===== config.mk =====
export PLATFORM = asap7
export DESIGN_NAME = ps2_kbd_rx
export DESIGN_NICKNAME = d
export VERILOG_FILES = /design/src/rtl/ps2_kbd_rx_pkg.sv /design/src/rtl/sync_fifo_byte.sv /design/src/rtl/ps2_kbd_rx.sv
export SDC_FILE = /design/constraint.sdc
export NUM_CORES = 1
export LEC_CHECK = 0
export BUFFER_PORTS_ARGS = -buffer_cell BUFx2_ASAP7_75t_R
export CORE_ASPECT_RATIO = 2
export CORE_MARGIN = 2
export CORE_UTILIZATION = 62
export CORNER = BC
export CTS_CLUSTER_DIAMETER = 40
export DETAILED_ROUTE_END_ITERATION = 6
export PLACE_DENSITY = 0.85
export SLEW_MARGIN = 20
export SYNTH_ARGS = -nofsm -noshare
export SYNTH_HDL_FRONTEND = slang
export SYNTH_SLANG_ARGS = --single-unit

===== constraint.sdc =====
# times in ps, capacitances in fF
create_clock -name clk -period 441 [get_ports clk]
set_clock_uncertainty 20 [all_clocks]
set_input_delay 0 -clock clk [delete_from_list [all_inputs] [get_ports clk]]
set_output_delay 0 -clock clk [all_outputs]
set_load 5 [all_outputs]

===== src/rtl/ps2_kbd_rx_pkg.sv =====
// Shared definitions for the PS/2 keyboard receiver and the bus decoder.
package ps2_kbd_rx_pkg;

  localparam int unsigned SCAN_W = 8;

  // Bits [31:8] of the CPU address for the ffffd000-ffffdfff window; the low nibble is don't-care.
  localparam logic [23:0] PS2_BUS_BASE = 24'hffffd0;
  localparam logic [23:0] PS2_BUS_MASK = 24'hfffff0;

  typedef enum logic [1:0] {
    IDLE   = 2'd0,
    DATA   = 2'd1,
    PARITY = 2'd2,
    STOP   = 2'd3
  } ps2_state_e;

endpackage


===== src/rtl/sync_fifo_byte.sv =====
// Byte-wide synchronous FIFO with combinational head read.
module sync_fifo_byte
  import ps2_kbd_rx_pkg::*;
#(
  parameter int unsigned AW = 3
) (
  input  logic              clk,
  input  logic              rst,
  input  logic              push,
  input  logic [SCAN_W-1:0] din,
  input  logic              pop,
  output logic [SCAN_W-1:0] head,
  output logic              full,
  output logic              empty,
  output logic [AW:0]       count
);

  localparam int unsigned DEPTH = 1 << AW;

  logic [SCAN_W-1:0] mem [DEPTH];
  logic [AW-1:0]     wr_ptr;
  logic [AW-1:0]     rd_ptr;
  logic              do_pop;
  logic              do_push;

  assign empty   = (count == '0);
  assign full    = (count == (AW+1)'(DEPTH));
  assign do_pop  = pop & ~empty;
  // A pop in the same cycle frees a slot, so a push into a full FIFO still succeeds.
  assign do_push = push & (~full | do_pop);
  assign head    = empty ? '0 : mem[rd_ptr];

  // Pointer and occupancy tracking.
  always_ff @(posedge clk or posedge rst) begin
    if (rst) begin
      wr_ptr <= '0;
      rd_ptr <= '0;
      count  <= '0;
    end else begin
      if (do_push) wr_ptr <= wr_ptr + AW'(1);
      if (do_pop)  rd_ptr <= rd_ptr + AW'(1);
      case ({do_push, do_pop})
        2'b10:   count <= count + (AW+1)'(1);
        2'b01:   count <= count - (AW+1)'(1);
        default: count <= count;
      endcase
    end
  end

  // Storage array; contents are only visible through head when count is non-zero.
  always_ff @(posedge clk) begin
    if (do_push) mem[wr_ptr] <= din;
  end

endmodule


===== src/rtl/ps2_kbd_rx.sv =====
// PS/2 keyboard frame receiver feeding a scan-code FIFO for the IO bus.
module ps2_kbd_rx
  import ps2_kbd_rx_pkg::*;
#(
  parameter int unsigned FIFO_AW = 3,
  parameter logic [15:0] TIMEOUT = 16'd5000
) (
  input  logic              clk,
  input  logic              rst,
  input  logic              ps2_clk,
  input  logic              ps2_data,
  input  logic              rd,
  output logic [SCAN_W-1:0] key,
  output logic              ready,
  output logic              overflow,
  output logic              frame_err
);

  logic clk_s1, clk_s2, clk_prev;
  logic data_s1, data_s2;
  logic rd_q;
  logic fall;
  logic pop_ok;

  ps2_state_e        state, state_n;
  logic [SCAN_W-1:0] shreg, shreg_n;
  logic [2:0]        bitcnt, bitcnt_n;
  logic              parity, parity_n;
  logic [15:0]       timer, timer_n;
  logic              overflow_n;
  logic              frame_err_n;
  logic              push_c;

  logic              fifo_full;
  logic              fifo_empty;
  logic [FIFO_AW:0]  fifo_count;

  assign fall   = clk_prev & ~clk_s2;
  assign pop_ok = rd & ~rd_q & ~fifo_empty;
  assign ready  = (fifo_count != '0);

  // Pin synchronisers, falling-edge history and read-strobe edge history.
  always_ff @(posedge clk or posedge rst) begin
    if (rst) begin
      clk_s1   <= 1'b1;
      clk_s2   <= 1'b1;
      clk_prev <= 1'b1;
      data_s1  <= 1'b1;
      data_s2  <= 1'b1;
      rd_q     <= 1'b0;
    end else begin
      clk_s1   <= ps2_clk;
      clk_s2   <= clk_s1;
      clk_prev <= clk_s2;
      data_s1  <= ps2_data;
      data_s2  <= data_s1;
      rd_q     <= rd;
    end
  end

  // Frame FSM state and datapath registers.
  always_ff @(posedge clk or posedge rst) begin
    if (rst) begin
      state     <= IDLE;
      shreg     <= '0;
      bitcnt    <= '0;
      parity    <= 1'b0;
      timer     <= '0;
      overflow  <= 1'b0;
      frame_err <= 1'b0;
    end else begin
      state     <= state_n;
      shreg     <= shreg_n;
      bitcnt    <= bitcnt_n;
      parity    <= parity_n;
      timer     <= timer_n;
      overflow  <= overflow_n;
      frame_err <= frame_err_n;
    end
  end

  // Next-state: advance one bit per ps2_clk fall, abandon stalled frames.
  always_comb begin
    state_n     = state;
    shreg_n     = shreg;
    bitcnt_n    = bitcnt;
    parity_n    = parity;
    timer_n     = timer;
    overflow_n  = overflow;
    frame_err_n = frame_err;
    push_c      = 1'b0;

    if (state == IDLE || fall) timer_n = '0;
    else                       timer_n = timer + 16'd1;

    if (fall) begin
      case (state)
        IDLE: begin
          if (!data_s2) begin
            state_n  = DATA;
            bitcnt_n = '0;
          end else begin
            frame_err_n = 1'b1;
          end
        end
        DATA: begin
          shreg_n = {data_s2, shreg[SCAN_W-1:1]};
          if (bitcnt == 3'd7) state_n  = PARITY;
          else                bitcnt_n = bitcnt + 3'd1;
        end
        PARITY: begin
          parity_n = data_s2;
          state_n  = STOP;
        end
        STOP: begin
          state_n = IDLE;
          if ((^{shreg, parity}) && data_s2) begin
            if (fifo_full && !pop_ok) overflow_n = 1'b1;
            else                      push_c     = 1'b1;
          end else begin
            frame_err_n = 1'b1;
          end
        end
        default: state_n = IDLE;
      endcase
    end else if (state != IDLE && timer == TIMEOUT - 16'd1) begin
      state_n     = IDLE;
      shreg_n     = '0;
      bitcnt_n    = '0;
      frame_err_n = 1'b1;
    end
  end

  sync_fifo_byte #(.AW(FIFO_AW)) u_fifo (
    .clk   (clk),
    .rst   (rst),
    .push  (push_c),
    .din   (shreg),
    .pop   (pop_ok),
    .head  (key),
    .full  (fifo_full),
    .empty (fifo_empty),
    .count (fifo_count)
  );

endmodule


==> metrics.yaml, run 1 <==
synth_async_sr_flop_share_pct: 42.86
critical_path_arrival_ps: 377
yosys.area_share.simple_pct: 25.30
synth_compound_area_share_pct: 19.14
track_usage_pct: 8.107
n_antenna_cell: 0
dr.pass1.iters: 4
ys_ff_latch: 112
synth_fa_ha_area_share_pct: 0.2423
synth_comb_area_leader: "simple AND/OR/NAND/NOR gates"
crit_path_max_fanout: 24
initial_core_util_pct: 63.79
grt_pass1_wl_mm: 2.657
dp_hpwl_mm: 1.212
gp_congestion: 0.6228
cp-start-kind: "flip-flop"
finalPower_mw: 1.093
synth-xor-area-share_pct: 3.322
m3_usage_pct: 19.45
coreArea_um2: 132.1
areaGrowthSynthToFinish_pct: 9.707
layout_common_cells: "90 x INVx1, 64 x DFFHQNx1, 60 x OA21x2"
wirelength_mm: 1.676
gr-usage-m2_pct: 14.59
via_per_inst: 7.282
drive_gt1_share_pct: 28.14
detail-route-antenna-nets: 0
postCtsSetupBuffers: 0
hp-class: "primary input to async pin"
setup.worst_path.class: "flip-flop to flip-flop"
clock_path_buffers: 2
grt-ovfl-total: 0
clkLatencyLatePin_ps: 52
wl_per_cell_um: 2.062
syn_inst: 624
yosysSeqAreaShare_pct: 43.74
max_freq_mhz: 2859
min_period_ps: 349.8
cts-buffers-inserted: 9
cts_tree: "built"
synth.avg_cell_area_um2: 0.1350
r2r_start: "shreg[5]"
htree_num_levels: 3
r2r-end: "u_fifo.count[2]"
synth_cell_types: 35
stdcell_area_um2: 92.44
critPathCaptureType: "flip-flop"
grt_busiest_layer: "M3"
final_common_cell: "INVx1"
synth_flop_cell: "DFFHQNx1"
dieHeight_um: 20.49
die_x_um: 12.24
hold_violations: 0
dieArea_um2: 250.8
drt_iter0_drc: 260
slew_violations: 0
clkTransAtPathRegs_ps: 26
crit_required_ps: 468
fin_tns_setup_ps: 0
r2r_setup_slack_ps: 91
yosysTopAreaCell: "DFFHQNx1"
rsz0062_at_grt: "no"
syn_area_um2: 84.26
row_count: 60
status: "completed"
final-setup-viol-count: 0
slew_headroom_pct: 44.99
r2r_cells: 10
nets: 694
clock_sinks: 112
grt_use_m4_pct: 1.538
holdWs_ps: 2.175
worst_pin_slew_ps: 176.0
num_io_pins: 16
cts_root_buf: "BUFx4"
ir_drop_v: 0.005070
grt_max_degree: 42
p_leak_nw: 52.91
grt_pass1_vias: 5607
vias: 5920
finalCritPeriodShare_pct: 79.33
powerDensity_mw_per_mm2: 11830
yosys.area.top_type_share_pct: 22.15
placed_cell_area_um2: 88.46
drc: 0
synthTopCellsByArea: "DFFHQNx1 22%, DFFASRHQNx1 22%, OA21x2 7.3%"
drv_cap: 0
port_buffers: 15
synth_warnings: 1
==> worst max-delay path, cell delays in order, from the launching register on <==
cell         delay (ps)
DFFASRHQNx1          61
XNOR2x1              25
XNOR2x1              24
XOR2x1               21
XNOR2x2              50
AO21x1               28
INVx1                11
FAx1                 25
OR5x1                40
AND3x1               15
AO221x1              21
==> sequential cells by signal, indices dropped and copies added, names as in the netlist, 2 cells and up <==
register and flops:
u_fifo.mem 64, u_fifo.rd_ptr 3, u_fifo.count 4, bitcnt 3
u_fifo.wr_ptr 3, state 2, timer 16, shreg 8
==> worst max path at each step <==
stage                     startpoint              end  depth (start not counted)
after floorplan             shreg[5]  u_fifo.count[2]                         11
after detailed placement    shreg[5]  u_fifo.count[2]                         10
after global routing        shreg[4]  u_fifo.count[1]                          9
final                       shreg[5]  u_fifo.count[2]                         10
after global placement      shreg[5]  u_fifo.count[2]                         10
after CTS                   shreg[5]  u_fifo.count[2]                         10
==> cell usage after synthesis (4+ instances only) <==
library cell and number:
AND4x1 16, BUFx3 4, XOR2x2 4, NAND2x1 50
OR5x1 38, OA211x2 36, OAI22x1 9, OR2x2 9
DFFHQNx1 64, DFFASRHQNx1 48, XNOR2x2 8, AND2x2 9
OR4x1 26, INVx1 90, OAI21x1 9, XNOR2x1 4
AO21x1 9, AND3x1 31, NOR2x1 5, OA21x2 60
BUFx2 36, AOI21x1 12, OR3x1 29
==> through the flow <==
| step | cells | worst slack, ps | util [%] |
|---|---|---|---|
| 4_1_cts | 813 | 94.25 | 69.98 |
| 3_3_place_gp | 772 | 105.6 | 66.96 |
| 6_report | 813 | 91.17 | 69.98 |
| 5_1_grt | 813 | 84.74 | 69.98 |
| 3_5_place_dp | 772 | 98.58 | 66.96 |
| 2_1_floorplan | 671 | 119.3 | - |
==> power by group <==
| part | leakage (nW) | internal (mW) | total [mW] | switching, mW |
|---|---|---|---|---|
| Combinational | 35.9 | 0.197 | 0.469 | 0.272 |
| Clock | 1.59 | 0.0953 | 0.231 | 0.135 |
| Sequential | 15.4 | 0.357 | 0.393 | 0.0364 |
| Total | 52.9 | 0.650 | 1.09 | 0.444 |
==> area by class of cell <==
| class | count | area (um2) |
|---|---|---|
| sequential | 112 | 36.86 |
| tie | 48 | 2.100 |
| fill | 671 | 39.66 |
| clock buffer | 12 | 1.545 |
| timing repair buffer | 46 | 3.441 |
| clock inverter | 4 | 0.6124 |
| inverter | 90 | 3.937 |
| tap | 120 | 3.499 |
| multi-input combinational | 381 | 40.44 |
==> logic make-up (layout without fill, tap and decap cells) <==
family | Yosys count | after routing
AND/OR/NAND/NOR | 221 | 221
AO/OA/AOI/OAI | 142 | 142
buffers and inverters | 130 | 152
flip-flops | 112 | 112
XOR/XNOR | 17 | 17
adder cells (fa/ha/maj) | 1 | 1
other | 1 | 48
==> layer usage <==
metal | vias up | wire [um]
M5 | 0 | 76
M4 | 41 | 116
M2 | 3260 | 512
M6 | 0 | 0
M3 | 334 | 971
M1 | 2285 | -
M7 | - | 0
==> what timing repair did <==
item	in CTS	in global routing
hold endpoints to repair	36	0
setup endpoints to repair	0	0
resized for setup	0	0
hold buffers	25	0
(Power assumes the default switching activity.)
==> run 2, diff against run 1 <==
- ABC_AREA: default -> 1
- CORE_UTILIZATION: 62 -> 56
- PLACE_DENSITY: 0.85 -> 0.82
- clock period: 441 -> 310 ps (I/O delays scaled with it)
==> run 2 against run 1 <==
  * Routed wire length decreased by 7.2%
  * Register-to-register slack got worse by 71 ps
  * Setup slack got worse by 72 ps
  * Combinational power increased by 67%
  * Utilization decreased by 5.6 points
  * Clock power increased by 34%
  * Power increased by 53%
  * Synthesized cell count increased by 2.1%
  * Sequential power increased by 46%
  * Highest routed layer unchanged
==> metrics.yaml, run 2 <==
r2r_start: "shreg[4]"  # was shreg[5]
detail-route-antenna-nets: 0  # unchanged
stdcell_count: 857  # was 813
synth.most_common_cell: "OAI21x1"  # was INVx1
areaGrowthSynthToFinish_pct: 12.71  # was 9.707%
syn_inst: 637  # was 624
yosys.area.top_type_share_pct: 21.90  # was 22.15%
clock_path_buffers: 2  # unchanged
rsz0062_at_grt: "no"  # unchanged
cp-start-kind: "flip-flop"  # unchanged
largestRegisters: "u_fifo.mem (64), timer (16), shreg (8)"  # unchanged
status: "completed"  # unchanged
num_io_pins: 16  # unchanged
wl_m4_um: 113  # was 116 um
vias: 5683  # was 5920
finalPower_mw: 1.668  # was 1.093 mW
crit_required_ps: 290  # was 468 ps
yosys-top-cells-count: "105 x OAI21x1, 97 x INVx1, 81 x AO21x1"  # was 90 x INVx1, 64 x DFFHQNx1, 60 x OA21x2
drive_gt1_share_pct: 18.52  # was 28.14%
layout_setup_ws_ps: 19.18  # was 91.17 ps
fin_tns_setup_ps: 0  # unchanged
ir_drop_v: 0.006830  # was 0.005070 V
via_per_inst: 6.631  # was 7.282
synth_async_sr_flop_share_pct: 42.86  # unchanged
grt_max_degree: 35  # was 42
slowest_stage: "INVx1"  # was DFFASRHQNx1
path_common_cell: "AO21x1"  # was XNOR2x1
syn_area_um2: 85.22  # was 84.26 um2
crit_path_max_fanout: 19  # was 24
final-setup-viol-count: 0  # unchanged
max_stage_delay_ps: 47  # was 61 ps
critPathCaptureType: "output port"  # was flip-flop
critical_path_arrival_ps: 271  # was 377 ps
max_freq_mhz: 3439
clkLatencyLatePin_ps: 52  # about the same
track_usage_pct: 7.079  # was 8.107%
crit_chain: "BUFx3 > INVx1 > AO21x1 > AO21x1 > AO32x1 > NOR2x1 > BUFx2"  # was XNOR2x1 > XNOR2x1 > XOR2x1 > XNOR2x2 > AO21x1 > INVx1 > FAx1 > OR5x1 > AND3x1 > AO221x1
p_leak_nw: 51.92  # was 52.91 nW
layout_common_cells: "105 x OAI21x1, 97 x INVx1, 81 x AO21x1"  # was 90 x INVx1, 64 x DFFHQNx1, 60 x OA21x2
cp_top_family: "buffers and inverters"  # was XOR/XNOR gates
hp-class: "primary input to async pin"  # unchanged
holdWs_ps: 4.456  # was 2.175 ps
gp_congestion: 0.5654  # was 0.6228
crit_buf_inv: 3  # was 1
n_antenna_cell: 0  # unchanged
cts-buffers-inserted: 9  # unchanged
finalCritPeriodShare_pct: 93.81
synth_warnings: 1  # unchanged
drt_iter0_drc: 118  # was 260
top_register: "u_fifo.mem"  # unchanged
min_period_ps: 290.8
stdcell_area_um2: 96.05  # was 92.44 um2
postLayoutCoreUtil_pct: 64.34  # was 69.98%
clock_sinks: 112  # unchanged
fillers: 765  # was 671
die_x_um: 12.72  # was 12.24 um
m3_length_um: 843  # was 971 um
cts_tree: "built"  # unchanged
hold_violations: 0  # unchanged
startpoint: "u_fifo.rd_ptr[1]"  # was shreg[5]
grt_pass1_vias: 5217  # was 5607
place_ws_ps: 25.72  # was 98.58 ps
dp.cells: 814  # was 772
final_common_cell: "OAI21x1"  # was INVx1
cts_root_buf: "BUFx4"  # unchanged
drv_cap: 0  # unchanged
largest_register_ffs: 64  # unchanged
drc: 0  # unchanged
wl_m2_um: 577  # was 512 um
yosysTopAreaCell: "DFFHQNx1"  # unchanged
dr.pass1.iters: 3  # was 4
dp_hpwl_mm: 1.076  # was 1.212 mm
clkTransAtPathRegs_ps: 26  # about the same
synth_flop_cell: "DFFHQNx1"  # unchanged
dieArea_um2: 272.8  # was 250.8 um2
ys_ff_latch: 112  # unchanged
synth.avg_cell_area_um2: 0.1338  # was 0.1350 um2
grt-ovfl-total: 0  # unchanged
nets: 730  # was 694
row_count: 64  # was 60
synthTopCellsByArea: "DFFHQNx1 22%, DFFASRHQNx1 21%, OAI21x1 14%"  # was DFFHQNx1 22%, DFFASRHQNx1 22%, OA21x2 7.3%
setup.worst_path.class: "flip-flop to output port"  # was flip-flop to flip-flop
wirelength_mm: 1.556  # was 1.676 mm
initial_core_util_pct: 57.08  # was 63.79%
slew_violations: 0  # unchanged
slew_headroom_pct: 52.74  # was 44.99%
port_buffers: 15  # unchanged
htree_num_levels: 3  # unchanged
worst_pin_slew_ps: 151.2  # was 176.0 ps
yosysSeqAreaShare_pct: 43.25  # was 43.74%
dieHeight_um: 21.44  # was 20.49 um
grt_pass1_wl_mm: 2.557  # was 2.657 mm
synth_cell_types: 32  # was 35
powerDensity_mw_per_mm2: 17370  # was 11830 mW/mm2
placed_cell_area_um2: 91.55  # was 88.46 um2
coreArea_um2: 149.3  # was 132.1 um2
wl_per_cell_um: 1.816  # was 2.062 um
postCtsSetupBuffers: 0  # unchanged
==> run 2: changes by cell type after synthesis, sizes merged, moves of 9 or more <==
cell   previous run  this run
INV              90        99
OR5              38         1
OR4              26         9
OA21             60        16
OR3              29         1
AO21              9        81
OR2               9         0
OAI21             9       105
NOR2              5        45
OA211            36         0
AND4             19         3
XOR2              5        14
==> run 2: cell families (layout without fill, tap and decap cells) <==
kind of cell	count (synthesis)	count (layout)	synth area share [%]
buffers and inverters	133	178	8.178
AOI/OAI and AO/OA	230	230	28.88
xor gates and xnor gates	18	18	3.405
DFF	112	112	43.25
adders and majority gates	1	1	0.2395
other	1	48	0.05133
and+or+nand+nor	142	142	16.00
==> run 2: path summary, 6_finish.rpt <==
path	end	slack, ps	cells past startpoint
min in group clk	clk_s1	8	8
worst min register to register	clk_s2	12	1
worst max-delay path	key[1]	19	7
worst max register to register	u_fifo.count[2]	21	11
worst min-delay path	clk_s2	4	7
max in group asynchronous	shreg[0]	204	8
==> run 2: layout make-up <==
type,count,area (um2),share of cell area [%]
sequential,112,36.86,38.37
clock buffer,9,0.9185,0.9563
clock inverter,7,1.618,1.685
multi-input combinational,391,41.35,43.05
tie,48,2.100,2.186
timing repair buffer,63,5.074,5.282
tap,128,3.732,3.886
inverter,99,4.403,4.584
==> run 2: worst reg2reg max path, stage delays in order (launching register included) <==
cell and delay, ps:
DFFASRHQNx1 49, XOR2x2 30, XNOR2x2 32, NOR2x1 11
OAI21x1 9, AOI21x1 25, NOR2x1 20, FAx1 19
INVx1 15, AOI21x1 13, AOI21x1 8, XOR2x2 25
==> run 2: report_power, final <==
| part | leakage, nW | internal, mW | switching [mW] |
|---|---|---|---|
| Combinational | 35.4 | 0.325 | 0.458 |
| Sequential | 15.1 | 0.531 | 0.0434 |
| Clock | 1.41 | 0.0957 | 0.214 |
| Total | 51.9 | 0.952 | 0.716 |
==> run 2: repair_timing <==
action / CTS / global route
setup endpoints to repair: 0 / 0
resized for setup: 0 / 0
hold endpoints to repair: 44 / 0
hold buffers: 27 / 0
==> run 2: layer usage <==
layer	track usage, %	share of wire, %	vias up
M6	0	0	0
M3	15.25	54	269
M7	0	0	-
M1	-	-	2223
M5	1.431	1.3	0
M4	1.571	7.3	19
M2	15.86	37	3172
==> run 3, diff against run 2 <==
- ABC_AREA: 1 -> default
- CTS_CLUSTER_SIZE: default -> 30
==> run 3 against run 2 <==
  * First-iteration DRC count up 64%
  * Clock power shrank 3%
  * Cell count down 2.2%
  * Flip-flop and latch count unchanged
  * Global-route usage rose by 0.47 points
  * Sequential power shrank 5.2%
  * Critical path type is now flip-flop to flip-flop
==> metrics.yaml, run 3 (synthesis gave the netlist of run 1 again) <==
r2r_start: "shreg[4]"  # unchanged
gp_congestion: 0.6375  # was 0.5654
detail-route-antenna-nets: 0  # unchanged
m3_length_mm: 1.042  # was 843 um
wl_m2_um: 516  # was 577 um
max_freq_mhz: 3353  # was 3439 MHz
grt-ovfl-total: 0  # unchanged
status: "completed"  # unchanged
drt_iter0_drc: 194  # was 118
power_frac_clock_pct: 19.2  # was 18.6%
swShare_pct: 40.40  # was 42.91%
r2r_setup_slack_ps: 12  # was 21 ps
finalPower_mw: 1.570  # was 1.668 mW
p_leak_nw: 55.65  # was 51.92 nW
multi_input_area_um2: 40.44  # was 41.35 um2
nets: 713  # was 730
p_sw_mw: 0.6344  # was 0.7159 mW
stdcell_area_um2: 94.58  # was 96.05 um2
dieArea_um2: 270.5  # was 272.8 um2
dieHeight_um: 21.35  # was 21.44 um
wirelength_mm: 1.725  # was 1.556 mm
holdWs_ps: 3.747  # was 4.456 ps
htree_num_levels: 3  # unchanged
worst_pin_slew_ps: 85.58  # was 151.2 ps
cts_root_buf: "BUFx4"  # unchanged
dp_hpwl_mm: 1.258  # was 1.076 mm
r2r-end: "u_fifo.count[2]"  # unchanged
largestRegisters: "u_fifo.mem (64), timer (16), shreg (8)"  # unchanged
dr.pass1.iters: 4  # was 3
clkTransAtPathRegs_ps: 25  # was 26 ps
crit_required_ps: 329  # was 290 ps
final_common_cell: "INVx1"  # was OAI21x1
cts_resized: 0  # unchanged
powerDensity_mw_per_mm2: 16600  # was 17370 mW/mm2
postCtsSetupBuffers: 0  # unchanged
routed.top_layer: "M5"  # unchanged
areaGrowthSynthToFinish_pct: 12.25  # was 12.71%
p_comb_share_pct: 46.1  # was 47.0%
drv_cap: 0  # unchanged
setup.worst_path.class: "flip-flop to flip-flop"  # was flip-flop to output port
cts_hold_buf: 27  # unchanged
coreArea_um2: 146.0  # was 149.3 um2
grt_max_degree: 65  # was 35
fillers: 761  # was 765
vias: 6068  # was 5683
placed_cell_area_um2: 90.70  # was 91.55 um2
grt_pass1_vias: 5601  # was 5217
wl_m4_um: 111  # was 113 um
intPower_mw: 0.9358  # was 0.9522 mW
top_register: "u_fifo.mem"  # unchanged
die_x_um: 12.67  # was 12.72 um
hold_violations: 0  # unchanged
rsz0062_at_grt: "no"  # unchanged
critPathCaptureType: "flip-flop"  # was output port
slew_violations: 0  # unchanged
seqCellArea_um2: 36.86  # unchanged
stdcell_count: 838  # was 857
row_count: 63  # was 64
drc: 0  # unchanged
r2r_cells: 10  # was 11
dp.cells: 795  # was 814
track_usage_pct: 7.549  # was 7.079%
drive_gt1_share_pct: 30.06  # was 18.52%
cts_tree: "built"  # unchanged
final-setup-viol-count: 0  # unchanged
min_period_ps: 298.2  # was 290.8 ps
port_buffers: 15  # unchanged
finalCritPeriodShare_pct: 96.21  # was 93.81%
num_io_pins: 16  # unchanged
clock_sinks: 112  # unchanged
via_per_inst: 7.241  # was 6.631
clkLatencyLatePin_ps: 52  # about the same
crit_path_max_fanout: 4  # was 19
wl_per_cell_um: 2.058  # was 1.816 um
hp-class: "primary input to async pin"  # unchanged
largest_register_ffs: 64  # unchanged
layout_common_cells: "90 x INVx1, 64 x DFFHQNx1, 60 x OA21x2"  # was 105 x OAI21x1, 97 x INVx1, 81 x AO21x1
critical_path_arrival_ps: 317  # was 271 ps
initial_core_util_pct: 57.69  # was 57.08%
cts-buffers-inserted: 9  # unchanged
cp-start-kind: "flip-flop"  # unchanged
clock_path_buffers: 2  # unchanged
slew_headroom_pct: 73.26  # was 52.74%
ir_drop_v: 0.008840  # was 0.006830 V
grt_pass1_wl_mm: 2.693  # was 2.557 mm
n_antenna_cell: 0  # unchanged
power_frac_seq_pct: 34.7  # was 34.5%
==> run 3: stage by stage <==
stage	setup TNS [ps]	util (%)	worst slack, ps
global route	0	64.76	5.298
CTS	0	64.76	12.36
detailed placement	0	62.10	17.33
finish	0	64.76	11.76
floorplan	-12.63	-	-8.644
global placement	0	62.10	21.29
==> run 3: how the worst max path moves through the flow <==
| stage | end | startpoint | slack, ps | depth (start not counted) |
|---|---|---|---|---|
| 2_1_floorplan | u_fifo.count[2] | shreg[5] | -9 | 11 |
| 3_3_place_gp | u_fifo.count[2] | shreg[5] | 21 | 10 |
| 3_5_place_dp | u_fifo.count[2] | shreg[3] | 17 | 10 |
| 4_1_cts | u_fifo.count[2] | shreg[4] | 12 | 10 |
| 5_1_grt | u_fifo.count[2] | shreg[5] | 5 | 10 |
| 6_report | u_fifo.count[2] | shreg[4] | 12 | 10 |
==> run 3: layout make-up <==
cell class,instances,area share [%]
Clock buffer,11,1.341
Clock inverter,5,0.6783
Inverter,90,4.162
Multi-Input combinational cell,381,42.76
Sequential cell,112,38.97
Tap cell,126,3.885
Tie cell,48,2.220
Timing Repair Buffer,65,5.981
==> run 3: metal layers <==
layer | vias up | track usage, %
M7 | - | 0
M6 | 0 | 0
M5 | 0 | 2.435
M4 | 30 | 1.276
M3 | 358 | 18.84
M2 | 3354 | 13.33
M1 | 2326 | -
==> run 3: critical path, stage by stage, from the launching register on <==
cell and delay [ps]:
DFFASRHQNx1 50, XNOR2x1 21, XNOR2x1 22, XOR2x1 23, XNOR2x2 24, AO21x1 19
INVx1 11, FAx1 30, OR5x1 25, AND3x1 19, AO221x1 20
==> run 3: power by group through the flow <==
| stage | Sequential [mW] | Combinational (mW) | Clock (mW) |
|---|---|---|---|
| after global routing | 0.548 | 0.747 | 0.317 |
| after floorplan | 0.557 | 0.592 | 0 |
| final | 0.545 | 0.724 | 0.301 |
| after CTS | 0.545 | 0.718 | 0.302 |
| after detailed placement | 0.563 | 0.709 | 0 |
| after global placement | 0.562 | 0.701 | 0 |
